The PDK used here is IHP SG13G2 with a modified .lib file: the timing, capacitance and power values were changed, while the .lef, .gds and wire RC files are unchanged. All results below are for the modified .lib, and differ from what the original PDK gives.

`src/rtl/wb_stage_if.sv`:
```
// wb_stage_if: MEM/WB writeback, register-file read and halt-status signals of wb_stage
interface wb_stage_if;
   logic        RegWrite_in;
   logic        MemtoReg_in;
   logic        Halt_in;
   logic [2:0]  WriteReg_in;
   logic [15:0] ALUResult_in;
   logic [15:0] MemData_in;
   logic [2:0]  ReadReg1;
   logic [2:0]  ReadReg2;
   logic [15:0] ReadData1;
   logic [15:0] ReadData2;
   logic [15:0] WriteData_out;
   logic        HaltPending;
   logic        Halted;
   modport master (
      output RegWrite_in, MemtoReg_in, Halt_in, WriteReg_in, ALUResult_in, MemData_in,
             ReadReg1, ReadReg2,
      input  ReadData1, ReadData2, WriteData_out, HaltPending, Halted
   );
   modport slave (
      input  RegWrite_in, MemtoReg_in, Halt_in, WriteReg_in, ALUResult_in, MemData_in,
             ReadReg1, ReadReg2,
      output ReadData1, ReadData2, WriteData_out, HaltPending, Halted
   );
endinterface

```
`src/rtl/wb_stage.sv`:
```
// wb_stage: writeback mux, 8x16 register file and RUN/DRAIN/HALTED halt sequencer.
// Define WB_BYPASS_EN to forward a same-cycle write to the read ports.
module wb_stage #(
   parameter int DRAIN_CYCLES = 2
) (
   input logic       clk,
   input logic       rst,
   wb_stage_if.slave wb
);
   typedef enum logic [1:0] {RUN, DRAIN, HALTED} state_t;
   localparam logic [3:0] DRAIN_LOAD = 4'(DRAIN_CYCLES > 0 ? DRAIN_CYCLES - 1 : 0);
   state_t      state_q;
   logic [3:0]  cnt_q;
   logic        pend_q, halted_q;
   logic [15:0] regs_q [8];
   logic        we;
   assign wb.WriteData_out = wb.MemtoReg_in ? wb.MemData_in : wb.ALUResult_in;
   assign we = wb.RegWrite_in && state_q == RUN;
   assign wb.HaltPending = pend_q;
   assign wb.Halted = halted_q;
`ifdef WB_BYPASS_EN
   assign wb.ReadData1 = (we && wb.ReadReg1 == wb.WriteReg_in) ? wb.WriteData_out : regs_q[wb.ReadReg1];
   assign wb.ReadData2 = (we && wb.ReadReg2 == wb.WriteReg_in) ? wb.WriteData_out : regs_q[wb.ReadReg2];
`else
   assign wb.ReadData1 = regs_q[wb.ReadReg1];
   assign wb.ReadData2 = regs_q[wb.ReadReg2];
`endif
   always_ff @(posedge clk) begin
      if (rst) begin
         state_q  <= RUN;
         cnt_q    <= '0;
         pend_q   <= 1'b0;
         halted_q <= 1'b0;
         for (int i = 0; i < 8; i++) regs_q[i] <= '0;
      end else begin
         if (we) regs_q[wb.WriteReg_in] <= wb.WriteData_out;
         case (state_q)
            RUN: if (wb.Halt_in) begin
               if (DRAIN_CYCLES > 0) begin
                  state_q <= DRAIN;
                  cnt_q   <= DRAIN_LOAD;
                  pend_q  <= 1'b1;
               end else begin
                  state_q  <= HALTED;
                  halted_q <= 1'b1;
               end
            end
            DRAIN: if (cnt_q == 4'd0) begin
               state_q  <= HALTED;
               pend_q   <= 1'b0;
               halted_q <= 1'b1;
            end else begin
               cnt_q <= cnt_q - 4'd1;
            end
            HALTED: state_q <= HALTED;
            default: begin
               state_q  <= RUN;
               pend_q   <= 1'b0;
               halted_q <= 1'b0;
            end
         endcase
      end
   end
endmodule

```
`src/flat_wrapper.sv`:
```
// flat-port wrapper written by rule: the top's interface ports become plain ports
module wb_stage_flat 
#(
   parameter int DRAIN_CYCLES = 2
)
  (clk, rst, wb_RegWrite_in, wb_MemtoReg_in, wb_Halt_in, wb_WriteReg_in, wb_ALUResult_in, wb_MemData_in, wb_ReadReg1, wb_ReadReg2, wb_ReadData1, wb_ReadData2, wb_WriteData_out, wb_HaltPending, wb_Halted);
  wb_stage_if wb_i ();
  input logic clk;
  input logic rst;
  input wire logic [$bits(wb_i.RegWrite_in)-1:0] wb_RegWrite_in;
  input wire logic [$bits(wb_i.MemtoReg_in)-1:0] wb_MemtoReg_in;
  input wire logic [$bits(wb_i.Halt_in)-1:0] wb_Halt_in;
  input wire logic [$bits(wb_i.WriteReg_in)-1:0] wb_WriteReg_in;
  input wire logic [$bits(wb_i.ALUResult_in)-1:0] wb_ALUResult_in;
  input wire logic [$bits(wb_i.MemData_in)-1:0] wb_MemData_in;
  input wire logic [$bits(wb_i.ReadReg1)-1:0] wb_ReadReg1;
  input wire logic [$bits(wb_i.ReadReg2)-1:0] wb_ReadReg2;
  output wire logic [$bits(wb_i.ReadData1)-1:0] wb_ReadData1;
  output wire logic [$bits(wb_i.ReadData2)-1:0] wb_ReadData2;
  output wire logic [$bits(wb_i.WriteData_out)-1:0] wb_WriteData_out;
  output wire logic [$bits(wb_i.HaltPending)-1:0] wb_HaltPending;
  output wire logic [$bits(wb_i.Halted)-1:0] wb_Halted;
  assign wb_i.RegWrite_in = wb_RegWrite_in;
  assign wb_i.MemtoReg_in = wb_MemtoReg_in;
  assign wb_i.Halt_in = wb_Halt_in;
  assign wb_i.WriteReg_in = wb_WriteReg_in;
  assign wb_i.ALUResult_in = wb_ALUResult_in;
  assign wb_i.MemData_in = wb_MemData_in;
  assign wb_i.ReadReg1 = wb_ReadReg1;
  assign wb_i.ReadReg2 = wb_ReadReg2;
  assign wb_ReadData1 = wb_i.ReadData1;
  assign wb_ReadData2 = wb_i.ReadData2;
  assign wb_WriteData_out = wb_i.WriteData_out;
  assign wb_HaltPending = wb_i.HaltPending;
  assign wb_Halted = wb_i.Halted;
  wb_stage #(.DRAIN_CYCLES(DRAIN_CYCLES)) u_core (.clk(clk), .rst(rst), .wb(wb_i));
endmodule
```
`config.mk`:
```
export PLATFORM = ihp-sg13g2
export DESIGN_NAME = wb_stage_flat
export DESIGN_NICKNAME = d
export VERILOG_FILES = /design/src/rtl/wb_stage_if.sv /design/src/rtl/wb_stage.sv /design/src/flat_wrapper.sv
export SDC_FILE = /design/constraint.sdc
export NUM_CORES = 1
export LEC_CHECK = 0
export ABC_AREA = 1
export BUFFER_PORTS_ARGS = -buffer_cell sg13g2_buf_2
export CAP_MARGIN = 20
export CORE_AREA = 25 25 183 186
export CTS_BUF_LIST = sg13g2_buf_4
export DETAILED_ROUTE_END_ITERATION = 12
export DIE_AREA = 0 0 208 211
export LIB_FILES = /design/modified/sg13g2_stdcell_typ_1p20V_25C.lib
export PLACE_DENSITY = 0.89
export SYNTH_ARGS = -nofsm -noshare
export SYNTH_HDL_FRONTEND = slang
export SYNTH_SLANG_ARGS = --single-unit
export TNS_END_PERCENT = 100
```
`constraint.sdc`:
```
create_clock -name clk -period 3.6 [get_ports clk]
set_input_delay 1.08 -clock clk [delete_from_list [all_inputs] [get_ports clk]]
set_output_delay 1.08 -clock clk [all_outputs]
set_load 0.01 [all_outputs]
```
`ihp-sg13g2_excerpts/config.mk`:
```
# From ihp-sg13g2/config.mk (excerpt)
# A value set with ?= is a default, which the design's own settings replace.
export DONT_USE_CELLS += \
sg13g2_lgcp_1 \
sg13g2_sighold \
sg13g2_slgcp_1 \
sg13g2_dfrbp_2
export CORE_MARGIN ?= 17.5
export PLACE_DENSITY ?= 0.65
export MIN_ROUTING_LAYER    ?= Metal2
export MAX_ROUTING_LAYER    ?= Metal5
```
`ihp-sg13g2_excerpts/tech.lef`:
```
# From ihp-sg13g2/lef/sg13g2_tech.lef (excerpt)
LAYER Metal1
  TYPE ROUTING ;
  DIRECTION HORIZONTAL ;
  PITCH 0.42 ;
  WIDTH 0.16 ;
END Metal1
LAYER Metal2
  TYPE ROUTING ;
  DIRECTION VERTICAL ;
  PITCH 0.48 ;
  WIDTH 0.20 ;
END Metal2
LAYER Metal3
  TYPE ROUTING ;
  DIRECTION HORIZONTAL ;
  PITCH 0.42 ;
  WIDTH 0.20 ;
END Metal3
LAYER Metal4
  TYPE ROUTING ;
  DIRECTION VERTICAL ;
  PITCH 0.48 ;
  WIDTH 0.20 ;
END Metal4
LAYER Metal5
  TYPE ROUTING ;
  DIRECTION HORIZONTAL ;
  PITCH 0.42 ;
  WIDTH 0.20 ;
END Metal5
# From ihp-sg13g2/lef/sg13g2_stdcell.lef (excerpt)
SITE CoreSite
  CLASS CORE ;
  SIZE 0.48 BY 3.78 ;
END CoreSite
```
`ihp-sg13g2_excerpts/setRC.tcl`:
```
# From ihp-sg13g2/setRC.tcl (excerpt)
# Resistance in kohm and capacitance in pF, per um of wire. Final timing uses extracted values instead.
set_layer_rc -layer Metal2 -resistance 2.53519E-03 -capacitance 1.69121E-04
set_layer_rc -layer Metal3 -resistance 1.54329E-03 -capacitance 1.82832E-04
set_layer_rc -layer Metal4 -resistance 6.31424E-04 -capacitance 1.66454E-04
set_layer_rc -layer Metal5 -resistance 6.84051E-04 -capacitance 8.57431E-05
set_wire_rc -signal -resistance 2.07259E-03 -capacitance 1.73072E-04
set_wire_rc -clock -resistance 2.48603E-03 -capacitance 1.44812E-04
```
`ihp-sg13g2_excerpts/modified/cells.lib`:
```
/* modified .lib (not the original values) */
/* Excerpt of the modified library that the flow read. It holds, for a selection of cell families,
   the type with the most total area after synthesis (run 1). It also covers part of the worst setup
   path after synthesis (run 1). Some of that path's arcs have their delay table, with only the
   index points near the path's slews and loads. Where several tables fit an arc's edges, the
   slowest sets its delay; tables that set no delay on this path are left out. The other tables are
   samples, cut to their first index points. Other cells, attributes and tables are omitted. */
/* /design/modified/sg13g2_stdcell_typ_1p20V_25C.lib (modified) */
library (sg13g2_stdcell_typ_1p20V_25C) {
  delay_model : table_lookup;
  capacitive_load_unit (1,pf);
  leakage_power_unit : "1pW";
  time_unit : "1ns";
  voltage_unit : "1V";
  nom_voltage : 1.2;
  power_lut_template (POWER_7x7ds1) {
    variable_1 : input_transition_time;
    variable_2 : total_output_net_capacitance;
  }
  lu_table_template (TIMING_DELAY_7x7ds1) {
    variable_1 : input_net_transition;
    variable_2 : total_output_net_capacitance;
  }
  power_lut_template (passive_POWER_7x1ds1) {
    variable_1 : input_transition_time;
  }
  cell (sg13g2_a21oi_1) {
    area : 9.072;
    cell_leakage_power : 49.2251;
    pin (Y) {
      direction : "output";
      function : "!((A1*A2)+B1)";
      max_capacitance : 0.3;
      timing () {
        related_pin : "A2";
        timing_sense : negative_unate;
        timing_type : combinational;
        cell_fall (TIMING_DELAY_7x7ds1) {
          index_1 ("0.0186, 0.0966");
          index_2 ("0.001, 0.0234, 0.039");
          values ( \
            "0.0450382, 0.14239, 0.208321", \
            "0.074701, 0.18085, 0.247328" \
          );
        }
      }
      internal_power () {
        related_pin : "B1";
        rise_power (POWER_7x7ds1) {
          index_1 ("0.0186, 0.0966, 0.174");
          index_2 ("0.001, 0.0234");
          values ( \
            "0.00156539, 0.00187772", \
            "0.0015239, 0.00170401", \
            "0.0016314, 0.00165057" \
          );
        }
      }
    }
    pin (A1) {
      direction : "input";
      capacitance : 0.00250155;
      rise_capacitance : 0.00247831;
      fall_capacitance : 0.00252479;
    }
    pin (A2) {
      direction : "input";
      capacitance : 0.00253108;
      rise_capacitance : 0.00256953;
      fall_capacitance : 0.00249262;
    }
    pin (B1) {
      direction : "input";
      capacitance : 0.00238898;
      rise_capacitance : 0.0024475;
      fall_capacitance : 0.00233047;
    }
  }
  cell (sg13g2_buf_2) {
    area : 9.072;
    cell_leakage_power : 123.451;
    pin (X) {
      direction : "output";
      function : "A";
      max_capacitance : 0.6;
      timing () {
        related_pin : "A";
        timing_sense : positive_unate;
        timing_type : combinational;
        cell_rise (TIMING_DELAY_7x7ds1) {
          index_1 ("0.0186, 0.0966, 0.174");
          index_2 ("0.001, 0.0468");
          values ( \
            "0.0818597, 0.184255", \
            "0.136522, 0.240496", \
            "0.17189, 0.278026" \
          );
        }
        cell_fall (TIMING_DELAY_7x7ds1) {
          index_1 ("0.0186, 0.0966");
          index_2 ("0.001, 0.0468");
          values ( \
            "0.0891296, 0.178949", \
            "0.1421, 0.233818" \
          );
        }
      }
    }
    pin (A) {
      direction : "input";
      capacitance : 0.00251449;
      rise_capacitance : 0.00255648;
      fall_capacitance : 0.0024725;
    }
  }
  cell (sg13g2_dfrbpq_1) {
    area : 48.9888;
    cell_leakage_power : 224.627;
    pin (Q) {
      direction : "output";
      function : "IQ";
      max_capacitance : 0.3;
      timing () {
        related_pin : "CLK";
        timing_sense : non_unate;
        timing_type : rising_edge;
        cell_rise (TIMING_DELAY_7x7ds1) {
          index_1 ("0.0186, 0.0966");
          index_2 ("0.001, 0.0234, 0.039");
          values ( \
            "0.17038, 0.241496, 0.28871", \
            "0.211332, 0.283075, 0.330416" \
          );
        }
      }
    }
    pin (CLK) {
      direction : "input";
      capacitance : 0.00227114;
      rise_capacitance : 0.00243487;
      fall_capacitance : 0.00208012;
      internal_power () {
        rise_power (passive_POWER_7x1ds1) {
          index_1 ("0.0186, 0.0966");
          values ( \
            "0.00850604, 0.00820859" \
          );
        }
      }
    }
    pin (D) {
      direction : "input";
      capacitance : 0.00116409;
      rise_capacitance : 0.00115581;
      fall_capacitance : 0.00117237;
    }
    pin (RESET_B) {
      direction : "input";
      capacitance : 0.00417106;
      rise_capacitance : 0.0041792;
      fall_capacitance : 0.00416427;
    }
    ff (IQ,IQN) {
      clear : "RESET_B'";
      clocked_on : "CLK";
      next_state : "D";
    }
  }
  cell (sg13g2_inv_1) {
    area : 5.4432;
    cell_leakage_power : 34.0217;
    pin (Y) {
      direction : "output";
      function : "!(A)";
      max_capacitance : 0.3;
      timing () {
        related_pin : "A";
        timing_sense : negative_unate;
        timing_type : combinational;
        cell_rise (TIMING_DELAY_7x7ds1) {
          index_1 ("0.0186, 0.0966, 0.174");
          index_2 ("0.001, 0.0234");
          values ( \
            "0.0197421, 0.081501", \
            "0.0382401, 0.122284", \
            "0.0474809, 0.154589" \
          );
        }
      }
    }
    pin (A) {
      direction : "input";
      capacitance : 0.00215059;
      rise_capacitance : 0.0021894;
      fall_capacitance : 0.00211178;
    }
  }
  cell (sg13g2_nand2_1) {
    area : 7.2576;
    cell_leakage_power : 43.0602;
    pin (Y) {
      direction : "output";
      function : "!(A*B)";
      max_capacitance : 0.3;
      timing () {
        related_pin : "A";
        timing_sense : negative_unate;
        timing_type : combinational;
        cell_rise (TIMING_DELAY_7x7ds1) {
          index_1 ("0.0186, 0.0966");
          index_2 ("0.001, 0.0234");
          values ( \
            "0.0322596, 0.123342", \
            "0.062062, 0.183908" \
          );
        }
      }
    }
    pin (A) {
      direction : "input";
      capacitance : 0.00294365;
      rise_capacitance : 0.00298619;
      fall_capacitance : 0.0029011;
    }
    pin (B) {
      direction : "input";
      capacitance : 0.00303768;
      rise_capacitance : 0.00315795;
      fall_capacitance : 0.0029174;
    }
  }
  cell (sg13g2_nor2_1) {
    area : 7.2576;
    cell_leakage_power : 42.291;
    pin (Y) {
      direction : "output";
      function : "!(A+B)";
      max_capacitance : 0.3;
      internal_power () {
        related_pin : "B";
        rise_power (POWER_7x7ds1) {
          index_1 ("0.0186, 0.0966, 0.174");
          index_2 ("0.001, 0.0234");
          values ( \
            "0.00167468, 0.00198792", \
            "0.00161214, 0.00179802", \
            "0.00172767, 0.00178143" \
          );
        }
      }
    }
    pin (A) {
      direction : "input";
      capacitance : 0.0026758;
      rise_capacitance : 0.00265072;
      fall_capacitance : 0.00270088;
    }
    pin (B) {
      direction : "input";
      capacitance : 0.00256877;
      rise_capacitance : 0.00263364;
      fall_capacitance : 0.0025039;
    }
  }
  cell (sg13g2_nor2b_1) {
    area : 9.072;
    pin (Y) {
      direction : "output";
      function : "!(A+!B_N)";
      max_capacitance : 0.3;
      timing () {
        related_pin : "B_N";
        timing_sense : positive_unate;
        timing_type : combinational;
        cell_rise (TIMING_DELAY_7x7ds1) {
          index_1 ("0.0186, 0.0966, 0.174");
          index_2 ("0.001, 0.0234");
          values ( \
            "0.0682961, 0.193039", \
            "0.100158, 0.225136", \
            "0.12064, 0.24579" \
          );
        }
      }
    }
    pin (A) {
      direction : "input";
      capacitance : 0.00257266;
      rise_capacitance : 0.00263769;
      fall_capacitance : 0.00250763;
    }
    pin (B_N) {
      direction : "input";
      capacitance : 0.00199402;
      rise_capacitance : 0.00202059;
      fall_capacitance : 0.00196745;
    }
  }
  cell (sg13g2_o21ai_1) {
    area : 9.072;
    cell_leakage_power : 77.2504;
    pin (Y) {
      direction : "output";
      function : "!((A1+A2)*B1)";
      max_capacitance : 0.3;
      timing () {
        related_pin : "B1";
        timing_sense : negative_unate;
        timing_type : combinational;
        when : "(!A1 * A2)";
        cell_rise (TIMING_DELAY_7x7ds1) {
          index_1 ("0.0186, 0.0966, 0.174");
          index_2 ("0.001, 0.0234, 0.039");
          values ( \
            "0.030143, 0.119442, 0.179574", \
            "0.0574908, 0.169344, 0.230783", \
            "0.0718891, 0.210967, 0.277439" \
          );
        }
      }
    }
    pin (A1) {
      direction : "input";
      capacitance : 0.00279839;
      rise_capacitance : 0.00287527;
      fall_capacitance : 0.0027215;
    }
    pin (A2) {
      direction : "input";
      capacitance : 0.0027727;
      rise_capacitance : 0.00292786;
      fall_capacitance : 0.00261754;
    }
    pin (B1) {
      direction : "input";
      capacitance : 0.00266399;
      rise_capacitance : 0.00273868;
      fall_capacitance : 0.0025893;
    }
  }
  cell (sg13g2_tiehi) {
    area : 7.2576;
    cell_leakage_power : 36.001;
    pin (L_HI) {
      direction : "output";
      function : "1";
    }
  }
  cell (sg13g2_xor2_1) {
    area : 14.5152;
    cell_leakage_power : 96.1048;
    pin (X) {
      direction : "output";
      function : "(A^B)";
      max_capacitance : 0.3;
      timing () {
        related_pin : "A";
        timing_sense : non_unate;
        timing_type : combinational;
        cell_rise (TIMING_DELAY_7x7ds1) {
          index_1 ("0.0186, 0.0966");
          index_2 ("0.001, 0.0234");
          values ( \
            "0.060488, 0.196387", \
            "0.0899598, 0.23048" \
          );
        }
      }
    }
    pin (A) {
      direction : "input";
      capacitance : 0.00407914;
      rise_capacitance : 0.00412769;
      fall_capacitance : 0.00403058;
    }
    pin (B) {
      direction : "input";
      capacitance : 0.00364628;
      rise_capacitance : 0.00370391;
      fall_capacitance : 0.00358866;
    }
  }
}
```
The following results are with the modified .lib, not the original.
The excerpt's cells in the synthesized netlist (run 1) --
Instances and area:
- dfrbpq_1 | number 136, area 6662.5 um^2
- nor2_1 | number 269, area 1952.3 um^2
- a21oi_1 | number 199, area 1805.3 um^2
- inv_1 | number 243, area 1322.7 um^2
- nor2b_1 | number 55, area 499.0 um^2
- buf_2 | number 42, area 381.0 um^2
- o21ai_1 | number 32, area 290.3 um^2
- nand2_1 | number 2, area 14.5 um^2
- xor2_1 | number 1, area 14.5 um^2
- tiehi | number 1, area 7.3 um^2
- other types (12) | number 256, area 3064.5 um^2
- total | number 1236, area 16013.9 um^2

Cell delays on the worst setup path before layout (run 1) --
No wires, ideal clock.
Launch: path type input-to-output, input arrival 1.0800 ns
Arc by arc:
- buf_2 | timing arc A->X, transitions fall->fall, slew at the input 0.0000 ns, output load 0.0089 pF, cell delay 0.0919 ns, arrival at the output 1.1719 ns
- inv_1 | timing arc A->Y, transitions fall->rise, slew at the input 0.0388 ns, output load 0.0026 pF, cell delay 0.0292 ns, arrival at the output 1.2011 ns
- buf_2 | timing arc A->X, transitions rise->rise, slew at the input 0.0220 ns, output load 0.0204 pF, cell delay 0.1278 ns, arrival at the output 1.3289 ns
- buf_2 | timing arc A->X, transitions rise->rise, slew at the input 0.0772 ns, output load 0.0261 pF, cell delay 0.1797 ns, arrival at the output 1.5086 ns
- a21oi_1 | timing arc A2->Y, transitions rise->fall, slew at the input 0.0953 ns, output load 0.0026 pF, cell delay 0.0817 ns, arrival at the output 1.5903 ns
- o21ai_1 | timing arc B1->Y, transitions fall->rise, slew at the input 0.0538 ns, output load 0.0020 pF, cell delay 0.0470 ns, arrival at the output 1.6374 ns
- nor2b_1 | timing arc B_N->Y, transitions rise->rise, slew at the input 0.0756 ns, output load 0.0025 pF, cell delay 0.0998 ns, arrival at the output 1.7372 ns
- a21oi_1 | timing arc A1->Y, transitions rise->fall, slew at the input 0.0434 ns, output load 0.0100 pF, cell delay 0.0911 ns, arrival at the output 1.8283 ns
End of the path: data arrival time 1.8283 ns, data required time 2.5200 ns, setup slack 0.6917 ns

The following results are with the modified .lib, not the original.
==> results of run 1 <==
per-layer routing:
metal   global-route usage  routed length (um)  up-vias
Metal1                   -                   -     4477
Metal4             0.00485                2340       17
Metal3               0.197               17700      407
Metal2               0.263               17700     3886
Metal5                   0                  71        -
cells by family (layout without fill, tap and decap cells):
logic type / Yosys count / in the layout / share of synthesized area
AO/OA/AOI/OAI: 312 / 312 / 0.204
XOR/XNOR: 1 / 1 / 0.000906
buffers and inverters: 341 / 537 / 0.153
flip-flops: 136 / 136 / 0.416
other: 1 / 136 / 0.000453
AND/OR/NAND/NOR: 445 / 445 / 0.226
registers in the layout (all words and copies together) (netlist names):
name                   flops
u_core.wb.Halted           1
u_core.cnt_q               4
u_core.state_q             2
u_core.regs_q            128
u_core.wb.HaltPending      1
critical path: stages:
cell and delay (ns):
buf_2 0.13, inv_1 0.16, buf_8 0.19, buf_1 0.23
a21oi_1 0.12, o21ai_1 0.07, nor2b_1 0.14, a21oi_1 0.11
buf_2 0.18
synthesized netlist by cell type:
cell | n | share of area
inv_1 | 243 | 0.083
inv_4 | 9 | 0.0061
xor2_1 | 1 | 0.00091
buf_8 | 5 | 0.0074
nand3_1 | 1 | 0.00057
nor2_1 | 269 | 0.12
nor2_2 | 8 | 0.0054
buf_1 | 29 | 0.013
o21ai_1 | 32 | 0.018
nor3_1 | 101 | 0.057
buf_16 | 4 | 0.011
nor2b_1 | 55 | 0.031
nor3_2 | 8 | 0.0082
buf_2 | 42 | 0.024
a22oi_1 | 1 | 0.00068
nand2_1 | 2 | 0.00091
a21oi_1 | 199 | 0.11
buf_4 | 9 | 0.0082
dfrbpq_1 | 136 | 0.42
a21oi_2 | 80 | 0.073
tiehi | 1 | 0.00045
nor4_1 | 1 | 0.00068
where the power goes:
part	total (W)	switching [W]	internal, W
Sequential	0.00161	0.0000162	0.00160
Clock	0.000788	0.000387	0.000401
Combinational	0.000335	0.000234	0.000101
Total	0.00274	0.000638	0.00210
path summary, 6_finish.rpt:
path / endpoint / cells past startpoint / slack, ns / from
max: wb_ReadData1[0] / 9 / 0.11 / wb_ReadReg1[2]
min: u_core.cnt_q[3]$_SDFFE_PP0P_ / 2 / 0.32 / u_core.cnt_q[3]$_SDFFE_PP0P_
max reg2reg: u_core.regs_q[1][12]$_SDFFCE_PN0P_ / 7 / 1.78 / u_core.state_q[1]$_SDFFE_PP0P_
min reg2reg: u_core.cnt_q[3]$_SDFFE_PP0P_ / 2 / 0.32 / u_core.cnt_q[3]$_SDFFE_PP0P_
final cells by class:
class                   count  area, um^2  area share
flip-flops and latches    136        6660       0.357
multi-input cells         758        6900       0.370
tie cells                 136         987      0.0529
inverters                 252        1420      0.0762
clock buffers              49         711      0.0382
clock inverters             8        43.5     0.00234
repair buffers            228        1910       0.103
metrics by stage:
stage | total power [W] | std cells
5_1_grt | 0.00284 | 1567
3_5_place_dp | 0.00196 | 1510
6_report | 0.00274 | 1567
2_1_floorplan | 0.00184 | 1371
4_1_cts | 0.00272 | 1567
3_3_place_gp | 0.00195 | 1510
==> metrics.md, run 1 <==
| Metric | Value |
|---|---|
| Status | `finished with violations` |
| Post-synth cell types | `22` |
| Count of final max-slew check failures | `0` |
| Initial DRC Count | `656` |
| Total congestion overflow | `0` |
| Leakage | `283 nW` |
| Rows | `42` |
| Post-CTS Resized | `0` |
| Dpl hpwl | `30000 um` |
| Die H | `211 um` |
| Class of the worst hold path | `reg -> reg` |
| TritonCTS Buffers | `49` |
| Fraction of layout cells with a size suffix above 1 | `0.164` |
| Fin crit period | `3.49 ns` |
| Placeable Area | `0.0250 mm^2` |
| VDD IR max | `about 3.7 mV` |
| Final setup TNS | `0 ns` |
| Gpl congestion | `0.541` |
| Pins over their fanout limit | `1` |
| CTS tree | `done` |
| Most common cell after layout, fill and taps aside | `nor2_1` |
| Antenna Nets Post-Route | `0` |
| Finished layout cell area | `0.0186 mm^2` |
| Drt via density | `5.61` |
| First-pass GRT wire length | `57700 um` |
| F_max | `0.286 GHz` |
| Root Driver | `buf_4` |
| Pwr dens | `roughly 150 mW/mm^2` |
| Mapped Area | `0.0160 mm^2` |
| Final #Nets | `1607` |
| CP endpoint kind | `output pin` |
| Post-CTS Repair Setup Buffers | `0` |
| Max transition margin | `0.751` |
| Cells after Synth | `1236` |
| WL per Instance | `~24 um` |
| CP max FO | `8` |
| Die X | `around 210 um` |
| Clock sink count | `136` |
| Final wirelength | `approximately 38000 um` |
| #FFs+latches synth | `136` |
| CTS clk-pin slew, worst paths | `0.05 ns` |
| Post-synthesis sequential area ratio | `0.416` |
| Syn avg cell area | `13.0 um^2` |
| Area growth, synth to finish | `16.4%` |
| Fin crit share | `0.970` |
| Failing checks | `max-fanout violations` |
| WHS | `0.319 ns` |
| Synth warn | `1` |
| Die area | `about 0.044 mm^2` |
| Largest net degree at the start of global routing | `17` |
| Initial antenna violation count | `0` |
| Skew-Pair Late Insertion Delay | `0.63 ns` |
| Drt drc | `0` |
| Total GRT Usage | `0.115` |
| # Taps | `0` |
| Maximum root-to-sink buffer count | `3` |
| Final Setup Violations | `0` |
| Vias in the first global route | `8476` |
| DR pass1 iterations | `4` |
| Setup CP Type | `in -> out` |
| Worst slew pin tran | `0.624 ns` |
| Vias | `8787` |
| Worst EP arrival | `2.41 ns` |
| Initial core utilization | `0.641` |
| CTS Hold Buffers Added | `0` |
| Setup WS post-layout | `0.109 ns` |
| Htree depth | `5` |
| Setup Skew | `0.0227 ns` |
| DP Worst Slack | `0.177 ns` |
| Number of port buffers | `95` |
| Most frequent cells in the layout | `nor2_1 (269), inv_1 (251), a21oi_1 (199)` |
| Io pins | `96` |
| ANT cells | `0` |
| Max cap viols | `0` |
| Critical Path RT | `around 2.5 ns` |
| Fillers | `1157` |
| Startpoint Class | `input port` |
| Placed Area | `0.0179 mm^2` |
| RSZ-0062 raised after global routing | `no` |
| Util after Layout | `0.746` |
| Final hold violation count | `0` |
(Power assumes the default switching activity.)
==> inputs of run 2 (changes only) <==
- ABC_AREA: 1 -> not set
- CORE_AREA: 25 25 183 186 -> 25 25 178 181
- DIE_AREA: 0 0 208 211 -> 0 0 203 206
The following results are with the modified .lib, not the original.
==> metrics.md, run 2 <==
| Metric | Value |
|---|---|
| Status | `finished with violations` |
| Failing checks | `max-fanout violations` |
| Ys flop type | `dfrbpq_1` |
| Total GRT Usage | `0.0934` |
| Cells after DPL | `a little under 900` |
| Top-area cell type share of the netlist area | `0.448` |
| Total chip power | `roughly 0.0027 W` |
| Leakage | `296 nW` |
| Most frequent cells in the layout | `mux2_1 (176), dfrbpq_1 (136), tiehi (136)` |
| DR WL Metal3 | `12200 um` |
| Die H | `206 um` |
| CTS clk-pin slew, worst paths | `0.06 ns` |
| Maximum root-to-sink buffer count | `3` |
| Largest register FFs | `128` |
| Final Setup Violations | `0` |
| TritonCTS Buffers | `a little under 50` |
| Syn avg cell area | `23.6 um^2` |
| Skew-Pair Late Insertion Delay | `0.60 ns` |
| Final hold violation count | `0` |
| Commonest cells in the netlist | `mux2_1 (176), dfrbpq_1 (136), nor2b_1 (134)` |
| Post-synthesis sequential area ratio | `0.448` |
| Gpl congestion | `0.545` |
| Worst slew pin tran | `0.745 ns` |
| F_max | `0.283 GHz` |
| Slowest Stage Delay on Critical Path | `0.45 ns` |
| Setup WS post-layout | `0.0726 ns` |
| VDD IR max | `1.67 mV` |
| Most flops, register | `u_core.regs_q` |
| Largest net degree at the start of global routing | `17` |
| Fin crit share | `0.980` |
| CP max-delay cell | `mux4_1` |
| WL per Instance | `31.8 um` |
| CP max FO | `7` |
| Die X | `203 um` |
| Setup CP Type | `in -> out` |
| Post-Layout Cell Count | `~940` |
| Rows | `40` |
| Vias in the first global route | `roughly 6000` |
| # Taps | `0` |
| Post-CTS Repair Setup Buffers | `0` |
| Fraction of layout cells with a size suffix above 1 | `0.174` |
| Synth warn | `1` |
| Critical Path RT | `2.52 ns` |
| Placeable Area | `0.0230 mm^2` |
| Fin crit period | `3.53 ns` |
| Clock sink count | `roughly 140` |
| Final #Nets | `976` |
| Vias | `5753` |
| Mapped Area | `0.0149 mm^2` |
| Metal2 WL | `16500 um` |
| Initial antenna violation count | `0` |
| Count of final max-slew check failures | `0` |
| Total congestion overflow | `0` |
| WHS | `0.315 ns` |
| Io pins | `96` |
| Max cap viols | `0` |
| Area growth, synth to finish | `16.3%` |
| DR WL Metal4 | `between 1000 and 1500 um` |
| Number of port buffers | `95` |
| Biggest regs | `u_core.regs_q x128, u_core.cnt_q x4, u_core.state_q x2` |
| Cells after Synth | `631` |
| Initial core utilization | `0.646` |
| Initial DRC Count | `342` |
| Dpl hpwl | `23000 um` |
| Critical path, cell by cell | `buf_2 -> buf_1 -> mux4_1 -> mux2_1 -> buf_2` |
| Pwr dens | `155 mW/mm^2` |
| CTS Hold Buffers Added | `0` |
| #FFs+latches synth | `136` |
| RSZ-0062 raised after global routing | `no` |
| Final setup TNS | `0 ns` |
| Antenna Nets Post-Route | `0` |
| Root Driver | `buf_4` |
| Class of the worst hold path | `reg -> reg` |
| CP endpoint kind | `output pin` |
| Most common cell after layout, fill and taps aside | `mux2_1` |
| Setup Skew | `about 0.014 ns` |
| Pins over their fanout limit | `1` |
| Post-synth cell types | `23` |
| Worst EP arrival | `2.45 ns` |
| First-pass GRT wire length | `44700 um` |
| Drt via density | `between 6 and 7` |
| Max transition margin | `0.703` |
| Die area | `0.0418 mm^2` |
| Synth area leader | `dfrbpq_1` |
| DP Worst Slack | `0.0798 ns` |
| Crit path top cell by count | `buf_2` |
| Synth top area cells | `dfrbpq_1 (45%), mux2_1 (21%), mux4_1 (16%)` |
| Final wirelength | `around 30000 um` |
| Htree depth | `5` |
| Top-count cell post-synth | `mux2_1` |
| Drt drc | `0` |
| Startpoint Class | `input port` |
| ANT cells | `0` |
| CTS tree | `done` |
| DR pass1 iterations | `4` |
==> run 2: metal layers <==
metal / track usage / share of wire / vias up
Metal4: 0.000422 / 0.035 / 0
Metal2: 0.252 / 0.56 / 2702
Metal1: - / - / 2908
Metal3: 0.135 / 0.41 / 143
Metal5: 0 / 0 / -
==> run 2: logic make-up after synthesis <==
group	after synthesis	share of synthesized area
buffers and inverters	77	0.0621
other	1	0.000488
and+or+nand+nor	165	0.102
DFF	136	0.448
muxes	240	0.379
AOI/OAI and AO/OA	12	0.00842
==> run 2: worst max-delay path, delay by kind of cell <==
kind                   cells  cell delay [ns]
buffers and inverters      3             0.73
multiplexers               2             0.64
==> run 2: stage by stage <==
step	cell area, um^2	utilization
detailed placement	16500	0.719
finish	17300	0.752
floorplan	15800	-
CTS	17300	0.751
global route	17300	0.752
global placement	16500	0.719
==> run 2: area by class of cell <==
cell class / instances / area, um^2
fill: 902 / 5720
tie: 136 / 987
clock inverter: 8 / 43.5
clock buffer: 49 / 711
sequential: 136 / 6660
inverter: 4 / 21.8
multi-input combinational: 417 / 7270
timing repair buffer: 186 / 1590
==> run 2: power by group <==
part           internal (W)  total (W)  switching, W
Combinational      0.000145   0.000285      0.000139
Clock              0.000400   0.000780      0.000379
Sequential          0.00160    0.00162     0.0000175
==> run 2: path summary, 6_finish.rpt <==
path / start / end / slack, ns / depth (start not counted)
setup / recovery: wb_ReadReg1[0] / wb_ReadData1[13] / 0.07 / 5
hold / removal: u_core.wb.Halted$_SDFFE_PP0P_ / u_core.wb.Halted$_SDFFE_PP0P_ / 0.32 / 2
setup reg to reg: u_core.state_q[0]$_SDFFE_PP0P_ / u_core.regs_q[2][8]$_SDFFCE_PN0P_ / 1.32 / 6
hold reg to reg: u_core.wb.Halted$_SDFFE_PP0P_ / u_core.wb.Halted$_SDFFE_PP0P_ / 0.32 / 2
==> run 2: what timing repair did <==
| action | 4_1_cts | 5_1_grt |
|---|---|---|
| gates resized for setup | 0 | 1 |
| hold endpoints to repair | 0 | 0 |
| endpoints found under the setup margin | 0 | 1 |
